`config.mk`:
```
export PLATFORM = ihp-sg13g2
export DESIGN_NAME = periph_fabric
export DESIGN_NICKNAME = d
export VERILOG_FILES = /design/src/rtl/periph_fabric_pkg.sv /design/src/rtl/periph_fabric_stat.sv /design/src/rtl/periph_fabric.sv
export SDC_FILE = /design/constraint.sdc
export NUM_CORES = 1
export LEC_CHECK = 0
export BUFFER_PORTS_ARGS = -buffer_cell sg13g2_buf_2
export CORE_MARGIN = 20
export CORE_UTILIZATION = 59
export DETAILED_ROUTE_END_ITERATION = 8
export MAX_ROUTING_LAYER = Metal4
export PLACE_DENSITY = 0.88
export RECOVER_POWER = 50
export SLEW_MARGIN = 5
export SYNTH_ARGS = -nofsm -noshare
export SYNTH_HDL_FRONTEND = slang
export SYNTH_SLANG_ARGS = --single-unit
```
`constraint.sdc`:
```
create_clock -name i_clk -period 2.1 [get_ports i_clk]
set_input_delay 0.315 -clock i_clk [delete_from_list [all_inputs] [get_ports i_clk]]
set_output_delay 0.315 -clock i_clk [all_outputs]
set_load 0.03 [all_outputs]
```
`src/rtl/periph_fabric_pkg.sv`:
```
// Shared definitions for the peripheral MMIO fabric:
// page field, status bank layout and FSM encoding.
package periph_fabric_pkg;

  localparam int PAGE_HI = 11;
  localparam int PAGE_LO = 8;

  localparam logic [2:0] OFF_ERR_STAT = 3'd0;
  localparam logic [2:0] OFF_ERR_ADDR = 3'd1;
  localparam logic [2:0] OFF_ERR_CNT  = 3'd2;
  localparam logic [2:0] OFF_CTRL     = 3'd3;

  localparam int ST_TO  = 0;
  localparam int ST_DEC = 1;
  localparam int ST_WE  = 2;

  localparam int CTRL_IRQ_EN = 0;
  localparam int CTRL_TO_DIS = 1;

  typedef enum logic [1:0] {
    S_IDLE   = 2'd0,
    S_ACCESS = 2'd1,
    S_RESP   = 2'd2
  } state_t;

endpackage

```
`src/rtl/periph_fabric_stat.sv`:
```
// Error status / capture bank: sticky error flags, last error
// address, saturating error count and control bits.
module periph_fabric_stat
  import periph_fabric_pkg::*;
(
  input  logic        clk,
  input  logic        rst_n,
  input  logic        log_to,
  input  logic        log_dec,
  input  logic        log_we,
  input  logic [15:0] log_addr,
  input  logic        acc,
  input  logic        we,
  input  logic [2:0]  off,
  input  logic [15:0] wdata,
  output logic [15:0] rdata,
  output logic        irq,
  output logic        to_dis
);

  logic [2:0]  err_stat;
  logic [15:0] err_addr;
  logic [15:0] err_cnt;
  logic [1:0]  ctrl;

  always_ff @(posedge clk or negedge rst_n) begin
    if (!rst_n) begin
      err_stat <= '0;
      err_addr <= '0;
      err_cnt  <= '0;
      ctrl     <= '0;
    end else begin
      if (acc && we) begin
        case (off)
          OFF_ERR_STAT: err_stat[1:0] <= err_stat[1:0] & ~wdata[1:0];
          OFF_ERR_CNT:  err_cnt <= '0;
          OFF_CTRL:     ctrl <= wdata[1:0];
          default: ;
        endcase
      end
      if (log_to || log_dec) begin
        err_stat[ST_TO]  <= err_stat[ST_TO] | log_to;
        err_stat[ST_DEC] <= err_stat[ST_DEC] | log_dec;
        err_stat[ST_WE]  <= log_we;
        err_addr <= log_addr;
        if (err_cnt != 16'hFFFF)
          err_cnt <= err_cnt + 16'd1;
      end
    end
  end

  always_comb begin
    rdata = '0;
    case (off)
      OFF_ERR_STAT: rdata = {13'd0, err_stat};
      OFF_ERR_ADDR: rdata = err_addr;
      OFF_ERR_CNT:  rdata = err_cnt;
      OFF_CTRL:     rdata = {14'd0, ctrl};
      default:      rdata = '0;
    endcase
  end

  assign irq    = (err_stat[1:0] != 2'b00) && ctrl[CTRL_IRQ_EN];
  assign to_dis = ctrl[CTRL_TO_DIS];

endmodule

```
`src/rtl/periph_fabric.sv`:
```
// Registered MMIO fabric: page decode, held-select slave access
// with timeout, built-in status bank and error interrupt.
module periph_fabric
  import periph_fabric_pkg::*;
#(
  parameter int          N_SLOTS   = 4,
  parameter int          TIMEOUT   = 255,
  parameter logic [3:0]  STAT_PAGE = 4'hE,
  parameter int          SLOT_AW   = 4
) (
  input  logic                  i_clk,
  input  logic                  i_rst_n,
  input  logic [15:0]           i_addr,
  input  logic                  i_sel,
  input  logic                  i_we,
  input  logic                  i_re,
  input  logic [15:0]           i_wdata,
  output logic [15:0]           o_rdata,
  output logic                  o_rdy,
  output logic                  o_err,
  output logic [N_SLOTS-1:0]    o_s_sel,
  output logic                  o_s_we,
  output logic                  o_s_re,
  output logic [SLOT_AW-1:0]    o_s_addr,
  output logic [15:0]           o_s_wdata,
  input  logic [16*N_SLOTS-1:0] i_s_rdata,
  input  logic [N_SLOTS-1:0]    i_s_rdy,
  output logic                  o_err_irq
);

  state_t state, state_n;
  logic [15:0] cnt, cnt_n;
  logic [15:0] addr_q, addr_n;
  logic we_q, we_n;
  logic [N_SLOTS-1:0] s_sel_n;
  logic s_we_n, s_re_n;
  logic [SLOT_AW-1:0] s_addr_n;
  logic [15:0] s_wdata_n, rdata_n;
  logic rdy_n, err_n;

  logic [3:0] page;
  logic hit_slot, hit_stat, slot_rdy;
  logic [15:0] slot_rdata, st_rdata, log_addr;
  logic log_to, log_dec, log_we, st_acc, to_dis;

  assign page     = i_addr[PAGE_HI:PAGE_LO];
  assign hit_slot = 32'(page) < N_SLOTS;
  assign hit_stat = page == STAT_PAGE;
  assign slot_rdy = |(i_s_rdy & o_s_sel);

  always_comb begin
    slot_rdata = '0;
    for (int k = 0; k < N_SLOTS; k++)
      if (o_s_sel[k]) slot_rdata |= i_s_rdata[16*k +: 16];
  end

  always_comb begin
    state_n   = state;
    cnt_n     = cnt;
    addr_n    = addr_q;
    we_n      = we_q;
    s_sel_n   = o_s_sel;
    s_we_n    = o_s_we;
    s_re_n    = o_s_re;
    s_addr_n  = o_s_addr;
    s_wdata_n = o_s_wdata;
    rdy_n     = 1'b0;
    err_n     = 1'b0;
    rdata_n   = '0;
    log_to    = 1'b0;
    log_dec   = 1'b0;
    log_we    = we_q;
    log_addr  = addr_q;
    st_acc    = 1'b0;
    case (state)
      S_IDLE: if (i_sel) begin
        addr_n = i_addr;
        we_n   = i_we;
        unique case (1'b1)
          hit_slot: begin
            state_n   = S_ACCESS;
            cnt_n     = '0;
            s_sel_n   = N_SLOTS'(1) << page;
            s_we_n    = i_we;
            s_re_n    = i_re;
            s_addr_n  = i_addr[SLOT_AW-1:0];
            s_wdata_n = i_wdata;
          end
          hit_stat: begin
            st_acc  = 1'b1;
            state_n = S_RESP;
            rdy_n   = 1'b1;
            rdata_n = i_we ? 16'd0 : st_rdata;
          end
          default: begin
            log_dec  = 1'b1;
            log_we   = i_we;
            log_addr = i_addr;
            state_n  = S_RESP;
            rdy_n    = 1'b1;
            err_n    = 1'b1;
          end
        endcase
      end
      S_ACCESS: begin
        // A ready arriving on the expiry cycle still completes cleanly.
        if (slot_rdy || (!to_dis && cnt == 16'(TIMEOUT - 1))) begin
          state_n   = S_RESP;
          rdy_n     = 1'b1;
          err_n     = !slot_rdy;
          log_to    = !slot_rdy;
          rdata_n   = (slot_rdy && !we_q) ? slot_rdata : 16'd0;
          s_sel_n   = '0;
          s_we_n    = 1'b0;
          s_re_n    = 1'b0;
          s_addr_n  = '0;
          s_wdata_n = '0;
        end else begin
          cnt_n = cnt + 16'd1;
        end
      end
      S_RESP:  state_n = S_IDLE;
      default: state_n = S_IDLE;
    endcase
  end

  always_ff @(posedge i_clk or negedge i_rst_n) begin
    if (!i_rst_n) begin
      state     <= S_IDLE;
      cnt       <= '0;
      addr_q    <= '0;
      we_q      <= 1'b0;
      o_s_sel   <= '0;
      o_s_we    <= 1'b0;
      o_s_re    <= 1'b0;
      o_s_addr  <= '0;
      o_s_wdata <= '0;
      o_rdy     <= 1'b0;
      o_err     <= 1'b0;
      o_rdata   <= '0;
    end else begin
      state     <= state_n;
      cnt       <= cnt_n;
      addr_q    <= addr_n;
      we_q      <= we_n;
      o_s_sel   <= s_sel_n;
      o_s_we    <= s_we_n;
      o_s_re    <= s_re_n;
      o_s_addr  <= s_addr_n;
      o_s_wdata <= s_wdata_n;
      o_rdy     <= rdy_n;
      o_err     <= err_n;
      o_rdata   <= rdata_n;
    end
  end

  periph_fabric_stat u_stat (
    .clk      (i_clk),
    .rst_n    (i_rst_n),
    .log_to   (log_to),
    .log_dec  (log_dec),
    .log_we   (log_we),
    .log_addr (log_addr),
    .acc      (st_acc),
    .we       (i_we),
    .off      (i_addr[3:1]),
    .wdata    (i_wdata),
    .rdata    (st_rdata),
    .irq      (o_err_irq),
    .to_dis   (to_dis)
  );

endmodule

```
; Yosys cells after proc, flatten, opt, wreduce, memory -nomap -nowiden
; Index checks and enable logic that the tools add are counted.
; Widths: inputs -> output; s select.
[totals]
ff_bits = 116
input_bits = 105
out_inout_bits = 45
wordCells = 126
[classes]
addsub = 2
magnitude_cmp = 1
eq_ne = 11
shifts = 1
n_mux = 63
bitwise = 8
n_reduce_logical = 23
[ops]
columns = op, count
row1 = $mux 16, 22
row2 = $pmux 16 s2, 3
row3 = $pmux 16 s4, 1
row4 = $or 16x16->16, 3
row5 = $add 16x1->16 const B, 2
row6 = $mux 4, 5
row7 = $mux 1, 19
row8 = $eq 16x8->1 const B, 1
row9 = $ne 16x16->1 const B, 1
row10 = $pmux 4 s2, 2
row11 = $mux 2, 6
row12 = $ne 2x2->1 const B, 4
row13 = $pmux 1 s2, 4
row14 = $reduce_and 2->1, 4
row15 = $reduce_and 4->1, 2
row16 = $reduce_bool 2->1, 4
row17 = $eq 3x2->1 const B, 2
row18 = $and 4x4->4, 1
row19 = $eq 4x4->1 const B, 1
row20 = $logic_and 1x1->1, 4
row21 = $lt 4x3->1 const B, 1
row22 = $pmux 2 s2, 1
row23 = $reduce_or 4->1, 1
row24 = $shl 1x4->4 const A, 1
row25 = other kinds (10), 14

; Logic depth before layout (Yosys ltp)
; Gate-level depths: netlist of run 1.
[logic_depth]
ltp_word = 10
ltp_mapped = 10
mapped_depth_nobuf = 7

; By module
; Synthesis of run 1 repeated with hierarchy kept, for this count alone.
[unflattened]
cells_unflattened = 611
area_unflattened_um2 = 10976.9
[modules_own_cells]
columns = mod, n_inst, cells_each, area_per_inst_um2, seq_area_each_um2
row1 = periph_fabric, 1, 413, 7361.4, 3870.1
row2 = periph_fabric_stat, 1, 198, 3615.5, 1812.6

; Least setup slack after synthesis of run 1
; Ideal clock, no wire load.
[synth_timing]
kind = register to register
from = reg o_s_sel[1]
to = reg u_stat.err_addr[12]
arrival_time_ps = 1252
setup_slack_ps = 727
stages_incl_launch_ff = 9
path_buffers = 3
synth_period_minus_slack_ps = 1373
cell_sequence = dfrbpq_1 > buf_4 > a22oi_1 > nand2_1 > nor4_2 > buf_8 > buf_2 > mux2_1 > mux2_1
[synth_via]
elab_chain_len = 6
word_cells_on_any_way = 7
[synth_rtl]
columns = element, line
row1 = start: declaration, periph_fabric.sv:21  ; output logic [N_SLOTS-1:0] o_s_sel,
row2 = start signal: assignment, periph_fabric.sv:146  ; o_s_sel <= s_sel_n;
row3 = $and 4x4->4 (*), periph_fabric.sv:49  ; assign slot_rdy = |(i_s_rdy & o_s_sel);
row4 = $reduce_or 4->1 (*), periph_fabric.sv:49
row5 = $logic_not 1->1 or $logic_or 1x1->1 (tied branches), "periph_fabric.sv:111, periph_fabric.sv:107"
row6 = $mux 1 (*), periph_fabric.sv:107  ; if (slot_rdy || (!to_dis && cnt == 16'(TIMEOUT - 1))) begin
row7 = $mux 1 (*), periph_fabric.sv:75  ; case (state)
row8 = $logic_or 1x1->1 (*), periph_fabric_stat.sv:41  ; if (log_to || log_dec) begin
row9 = end signal: assignment, periph_fabric_stat.sv:45  ; err_addr <= log_addr;
row10 = end: declaration, periph_fabric_stat.sv:22  ; logic [15:0] err_addr;
; Every way passes the cells marked *; elsewhere a longest branch is shown, timed or not.
; A chain may end at the register's enable or synchronous reset.

; Worst setup path after layout of run 1
[layout_timing]
from = reg cnt[8]
to = reg u_stat.err_addr[4]
[layout_via]
elab_chain_len = 6
[layout_rtl]
columns = element, line
row1 = start: declaration, periph_fabric.sv:32  ; logic [15:0] cnt, cnt_n;
row2 = start signal: assignment, periph_fabric.sv:143  ; cnt <= cnt_n;
row3 = $eq 16x8->1, periph_fabric.sv:107
row4 = $logic_and 1x1->1, periph_fabric.sv:107
row5 = $logic_or 1x1->1, periph_fabric.sv:107
row6 = $mux 1, periph_fabric.sv:107
row7 = $mux 1, periph_fabric.sv:75
row8 = $logic_or 1x1->1, periph_fabric_stat.sv:41
; No other way between the ends.

==> results by group, run 1 <==
Critical path
  • Kind of launch point of the worst setup path: flop
  • Critical path class: flop to flop
  • Crit-path max FO: 6
  • Req. time, crit path: 2.41 ns
  • Critical Path AT: 2.11 ns
  • Crit path capture type: flop

Drt
  • Drt via density: 6.82
  • Routed wire length on Metal4: 1470 um
  • # DRC: 0
  • Routed via count: 5,451
  • Post-DRT Antenna Nets: 0
  • DR WL Metal3: 11,200 um
  • Drt first pass iters: 5
  • Final wirelength: 25,000 um
  • DR WL/cell: 31.3 um
  • Metal2 WL: 12,300 um
  • DR iter-0 viols: 478

Floorplanning
  • Die area: 30,100 um2
  • Die Wd: 174 um
  • Starting Density: 61.6%
  • Core area: about 17,000 um2
  • Std-Cell Rows: 34
  • Tapcell count: 0
  • Top-level I/O count: 150
  • Die Height: 174 um

Placed design
  • Port buffer count: 149
  • Placer Congestion: 0.829
  • DP Wirelength: 19,500 um

Yosys
  • Synth area leader: dfrbpq_1
  • Compound-Gate Fraction of Synth Area: 18.1%
  • Synth cell types: 34
  • Synth warn: 1
  • Sequential-to-total area share from yosys stat: 54.0%
  • Mapped Area: 10,500 um2
  • Top post-synthesis cells by area: dfrbpq_1 (54%), a22oi_1 (7.3%), mux2_1 (6.9%)
  • Mean area per synthesized cell: 18.3 um2
  • Post-synth top area share: 54.0%
  • Post-synthesis xor/xnor area fraction: 0.552%
  • Post-Synthesis Cells: 574
  • Post-synthesis mux area share: 7.63%
  • Simple-gate area share of the yosys netlist: 12.7%
  • Count of state elements after synthesis: between 100 and 150
  • Main combinational cell family by area after synthesis: compound AO/OA/AOI/OAI gates
  • Syn nets: 679

Clock network
  • Postcts setup bufs: 0
  • Hold Buf Count CTS: 0
  • Total CTS buffers: between 40 and 50
  • Largest buffer count on any clock path: 3
  • Root Buffer: buf_4
  • H-tree depth: 5
  • Clk sinks: 116
  • Post-CTS resize count: 0
  • Worst-Skew Late Latency: between 0.4 and 0.5 ns
  • Clock tree from TritonCTS: built
  • Reg clk slew, reported paths: roughly 0.030 ns

Outcome
  • Failing checks: fanout limit
  • Status: complete, but fails checks

Timing
  • Fin crit share: 85.9%
  • Max-fanout violation count: 1
  • Tmin final: 1.80 ns
  • Unrepaired setup endpoints after global routing: no
  • Worst-Margin Slew: 0.433 ns
  • Setup total negative slack: 0 ns
  • Slew Limit Fails: 0
  • Max-slew headroom: 82.7%
  • Hold Violations, Final: 0
  • Setup Viol. Count Final: 0
  • Setup Skew: 0.00929 ns
  • Fmax: 554 MHz
  • Hold WS: 0.0792 ns

Power
  • Sequential power share: 55.1%
  • Switching power total: 1.94 mW
  • Maximum vdd drop: 9670 uV
  • Combinational power share: 20.6%
  • Switching power share of the total: 25.5%
  • Pint: 5.67 mW
  • Clock network power share: between 20% and 30%
  • Pwr per Cell Area: 598 nW/um2
  • Static Leak: 365 nW

Global routing
  • First-pass GRT wire length: 38,400 um
  • Largest net degree at the start of global routing: 17
  • Initial antenna violation count: 0
  • Congestion Overflow GR: 0
  • Total GRT Usage: roughly 15%
  • Vias in the first global route: 5,356

Layout
  • Layout fillers: 703
  • Final-stage net count: 894
  • Layout cell share with drive strength beyond 1: ~24%
  • Area growth syn-to-layout: 21.0%
  • Antenna diodes: 0

Flow run
  • Max cap viols: 0

Hold path
  • Hold Path Class: input pin to flop
## cell type report
| type | count | area [um2] | share of cell area [%] |
|---|---|---|---|
| multi-input combinational | 367 | 4100 | 32.2 |
| timing repair buffer | 212 | 1780 | 14.0 |
| clock inverter | 12 | 65.3 | 0.513 |
| clock buffer | 49 | 856 | 6.73 |
| sequential | 116 | 5680 | 44.6 |
| inverter | 43 | 236 | 1.85 |
## sequential cells by signal, indices dropped and copies added (netlist names)
name / flops
addr_q: 16
cnt: 16
o_rdata: 16
o_s_wdata: 16
u_stat.err_addr: 16
u_stat.err_cnt: 16
o_s_addr: 4
o_s_sel: 4
u_stat.err_stat: 3
state: 2
u_stat.ctrl: 2
o_err: 1
o_rdy: 1
o_s_re: 1
o_s_we: 1
we_q: 1
## power groups by stage
stage               combinational (mW)  clock (mW)  sequential (mW)
finish                            1.57        1.84             4.19
detailed placement                1.55           0             4.21
CTS                               1.56        1.84             4.19
global placement                  1.47           0             4.18
global route                      1.70        1.95             4.23
floorplan                        0.920           0             4.28
## worst paths after layout
path / start / endpoint / slack [ns] / cells past startpoint
setup reg to reg: cnt[8] / u_stat.err_addr[4] / 0.30 / 7
max in group asynchronous: i_rst_n / addr_q[6] / 1.16 / 4
min in group asynchronous: i_rst_n / u_stat.err_addr[0] / 0.21 / 1
setup / recovery: cnt[8] / u_stat.err_addr[4] / 0.30 / 7
hold / removal: i_wdata[11] / o_s_wdata[11] / 0.08 / 3
hold reg to reg: addr_q[3] / addr_q[3] / 0.29 / 2
## worst max-delay path, cell delays in order (launching register included)
cell	delay, ns
dfrbpq_1	0.22
nor4_2	0.18
nand4_1	0.23
nor4_2	0.24
buf_1	0.20
buf_1	0.25
mux2_1	0.23
mux2_1	0.13
## metrics by stage
step           cell area (um2)  util [%]  power (mW)  setup slack (ns)  std cells
2_1_floorplan            10500         -        5.20             0.727        574
3_3_place_gp             11800      69.3        5.65             0.390        738
3_5_place_dp             11800      69.3        5.76             0.271        738
4_1_cts                  12800      74.7        7.58             0.318        799
5_1_grt                  12700      74.5        7.89             0.182        799
6_report                 12700      74.5        7.61             0.296        799
## routing by layer
metal   up-vias  track usage (%)  part of all wire, %
Metal1     2601                -                    -
Metal2     2567             28.0                   49
Metal3      283             17.3                   45
Metal4        0            0.284                  5.9
Metal5        -                -                    0
## kinds of logic (layout without fill, tap and decap cells)
family	Yosys count	in the layout
AO/OA/AOI/OAI	185	185
XOR/XNOR	4	4
buffers and inverters	91	316
flip-flops	116	116
multiplexers	42	42
AND/OR/NAND/NOR	136	136
## cells in the mapped netlist, drive strengths merged
master,count
a21o,24
xnor2,3
nand2b,1
or2,5
and3,5
nand3,13
nand4,14
nor4,6
buf,48
inv,43
mux2,40
nand2,33
and4,2
a22oi,71
mux4,2
nor3,4
nand3b,12
o21ai,57
a221oi,1
dfrbpq,116
or3,11
a21oi,32
and2,9
nor2,15
xor2,1
nor2b,6
## cell usage in the layout (no fill, tap or decap), drive strengths merged, types with 6 or more instances in the layout
cell	Yosys	final
nand2	33	33
and2	9	9
a21oi	32	32
nor2	15	15
nand3b	12	12
buf	48	261
o21ai	57	57
nand3	13	13
a21o	24	24
or3	11	11
inv	43	55
nor4	6	6
dfrbpq	116	116
mux2	40	40
nand4	14	14
nor2b	6	6
a22oi	71	71
Power figures use the tool's default switching activity.
==> inputs of run 2 (changes only) <==
- PLACE_DENSITY: 0.88 -> 0.92
==> results by group, run 2 (same netlist as run 1, synthesis figures left out) <==
Outcome
  • Status: complete, but fails checks
  • Failing checks: fanout limit

Timing
  • Max-slew headroom: 83.2%
  • Max-fanout violation count: 1
  • Setup Viol. Count Final: 0
  • Fmax: 579 MHz
  • Hold Violations, Final: 0
  • Tmin final: 1.73 ns
  • Worst Slack Setup Final: 0.373 ns
  • Setup total negative slack: 0 ns
  • Fin crit share: between 80% and 90%
  • Setup Skew: 0.0123 ns
  • Worst-Margin Slew: 0.421 ns
  • Unrepaired setup endpoints after global routing: no
  • Slew Limit Fails: 0

Clock network
  • Postcts setup bufs: 0
  • Root Buffer: buf_4
  • Hold Buf Count CTS: 0
  • Clock tree from TritonCTS: built
  • Clk sinks: 116
  • Worst-Skew Late Latency: 0.43 ns
  • Reg clk slew, reported paths: approximately 0.040 ns
  • Total CTS buffers: 49
  • Largest buffer count on any clock path: 3
  • Post-CTS resize count: 0
  • H-tree depth: 5

Layout
  • Layout fillers: 680
  • Layout cell share with drive strength beyond 1: 24.6%
  • Most common cell after layout, fill and taps aside: buf_2
  • Area growth syn-to-layout: 20.9%
  • FF+latch area: 5680 um2
  • Area occupied by multi-input gates: 4100 um2
  • Antenna diodes: 0
  • Most frequent cells in the layout: buf_2 (138), dfrbpq_1 (116), a22oi_1 (71), buf_1 (71), o21ai_1 (57)
  • Final-stage net count: around 900

Critical path
  • Kind of launch point of the worst setup path: flop
  • Req. time, crit path: 2.39 ns
  • Crit-path max FO: 8
  • Crit path capture type: flop
  • Critical R2R Launch: cnt[8]
  • Critical Path AT: 2.01 ns
  • Critical path class: flop to flop
  • Launch point of the worst path: cnt[8]

Drt
  • # DRC: 0
  • Drt via density: just over 7
  • DR iter-0 viols: 469
  • Post-DRT Antenna Nets: 0
  • Routed via count: about 5,600
  • Drt first pass iters: 5
  • Final wirelength: 25,900 um
  • DR WL/cell: 32.5 um

Floorplanning
  • Die area: 30,100 um2
  • Core area: 17,100 um2
  • Top-level I/O count: 150
  • Starting Density: 61.6%
  • Die Wd: 174 um
  • Die Height: 174 um
  • Tapcell count: 0
  • Std-Cell Rows: 34

Power
  • Combinational power share: about a fifth
  • Switching power share of the total: between 20 and 30%
  • Pwr per Cell Area: ~600 nW/um2
  • Static Leak: 374 nW
  • Clock network power share: around 24%
  • Pint: 5.67 mW
  • Switching power total: 1.95 mW
  • Maximum vdd drop: ~19,000 uV
  • Sequential power share: 55.3%

Global routing
  • First-pass GRT wire length: a little under 40,000 um
  • Largest net degree at the start of global routing: 17
  • Congestion Overflow GR: 0
  • Initial antenna violation count: 0
  • Total GRT Usage: 15.7%
  • Vias in the first global route: between 5,000 and 6,000

Hold path
  • Worst Hold Launch: i_wdata[7]
  • Hold Path Class: input pin to flop

Placed design
  • Port buffer count: ~150
  • DP Wirelength: 19,700 um
  • Placer Congestion: 0.818
  • Place WS: 0.387 ns

Flow run
  • Max cap viols: 0
[run 2: critical path, cell delays in order (launching register included)]
cell,delay [ns]
dfrbpq_1,0.22
nor4_2,0.18
nand4_1,0.26
o21ai_1,0.33
and2_1,0.22
buf_1,0.19
o21ai_1,0.11
a21oi_1,0.08
[run 2: final timing paths]
path                       slack [ns]             endpoint  cells past startpoint
max                              0.37               cnt[2]                      7
min                              0.09         o_s_wdata[7]                      3
max reg2reg                      0.37               cnt[2]                      7
min reg2reg                      0.29            addr_q[2]                      2
max in group asynchronous        1.22  u_stat.err_addr[10]                      4
min in group asynchronous        0.14         o_s_wdata[8]                      1
[run 2: layout make-up]
class	count	share of cell area (%)
clock buffer	49	6.74
timing repair buffer	209	13.9
inverter	43	1.86
sequential	116	44.7
multi-input combinational	367	32.3
clock inverter	12	0.514
[run 2: per-layer routing]
layer   part of all wire, %  up-vias  wire length (um)  track usage (%)
Metal5                    0        -                 0                -
Metal4                  8.6        0              2220            0.731
Metal3                   45      366             11700             17.5
Metal2                   46     2652             12000             28.4
Metal1                    -     2605                 -                -
[run 2: stage by stage]
step	instance area [um2]	power, mW	instances	hold slack, ns	utilization [%]
global route	12700	7.89	796	0.0489	74.4
detailed placement	11800	5.75	735	0.279	69.2
CTS	12700	7.59	796	0.0753	74.5
floorplan	10500	5.20	574	0.263	-
finish	12700	7.62	796	0.0851	74.4
global placement	11800	5.64	735	0.275	69.2
[run 2: power groups by stage]
stage / Sequential, mW / Combinational [mW] / Clock, mW
after floorplan: 4.28 / 0.920 / 0
after global placement: 4.20 / 1.44 / 0
after detailed placement: 4.23 / 1.52 / 0
after CTS: 4.21 / 1.54 / 1.84
after global routing: 4.26 / 1.68 / 1.96
final: 4.21 / 1.55 / 1.85
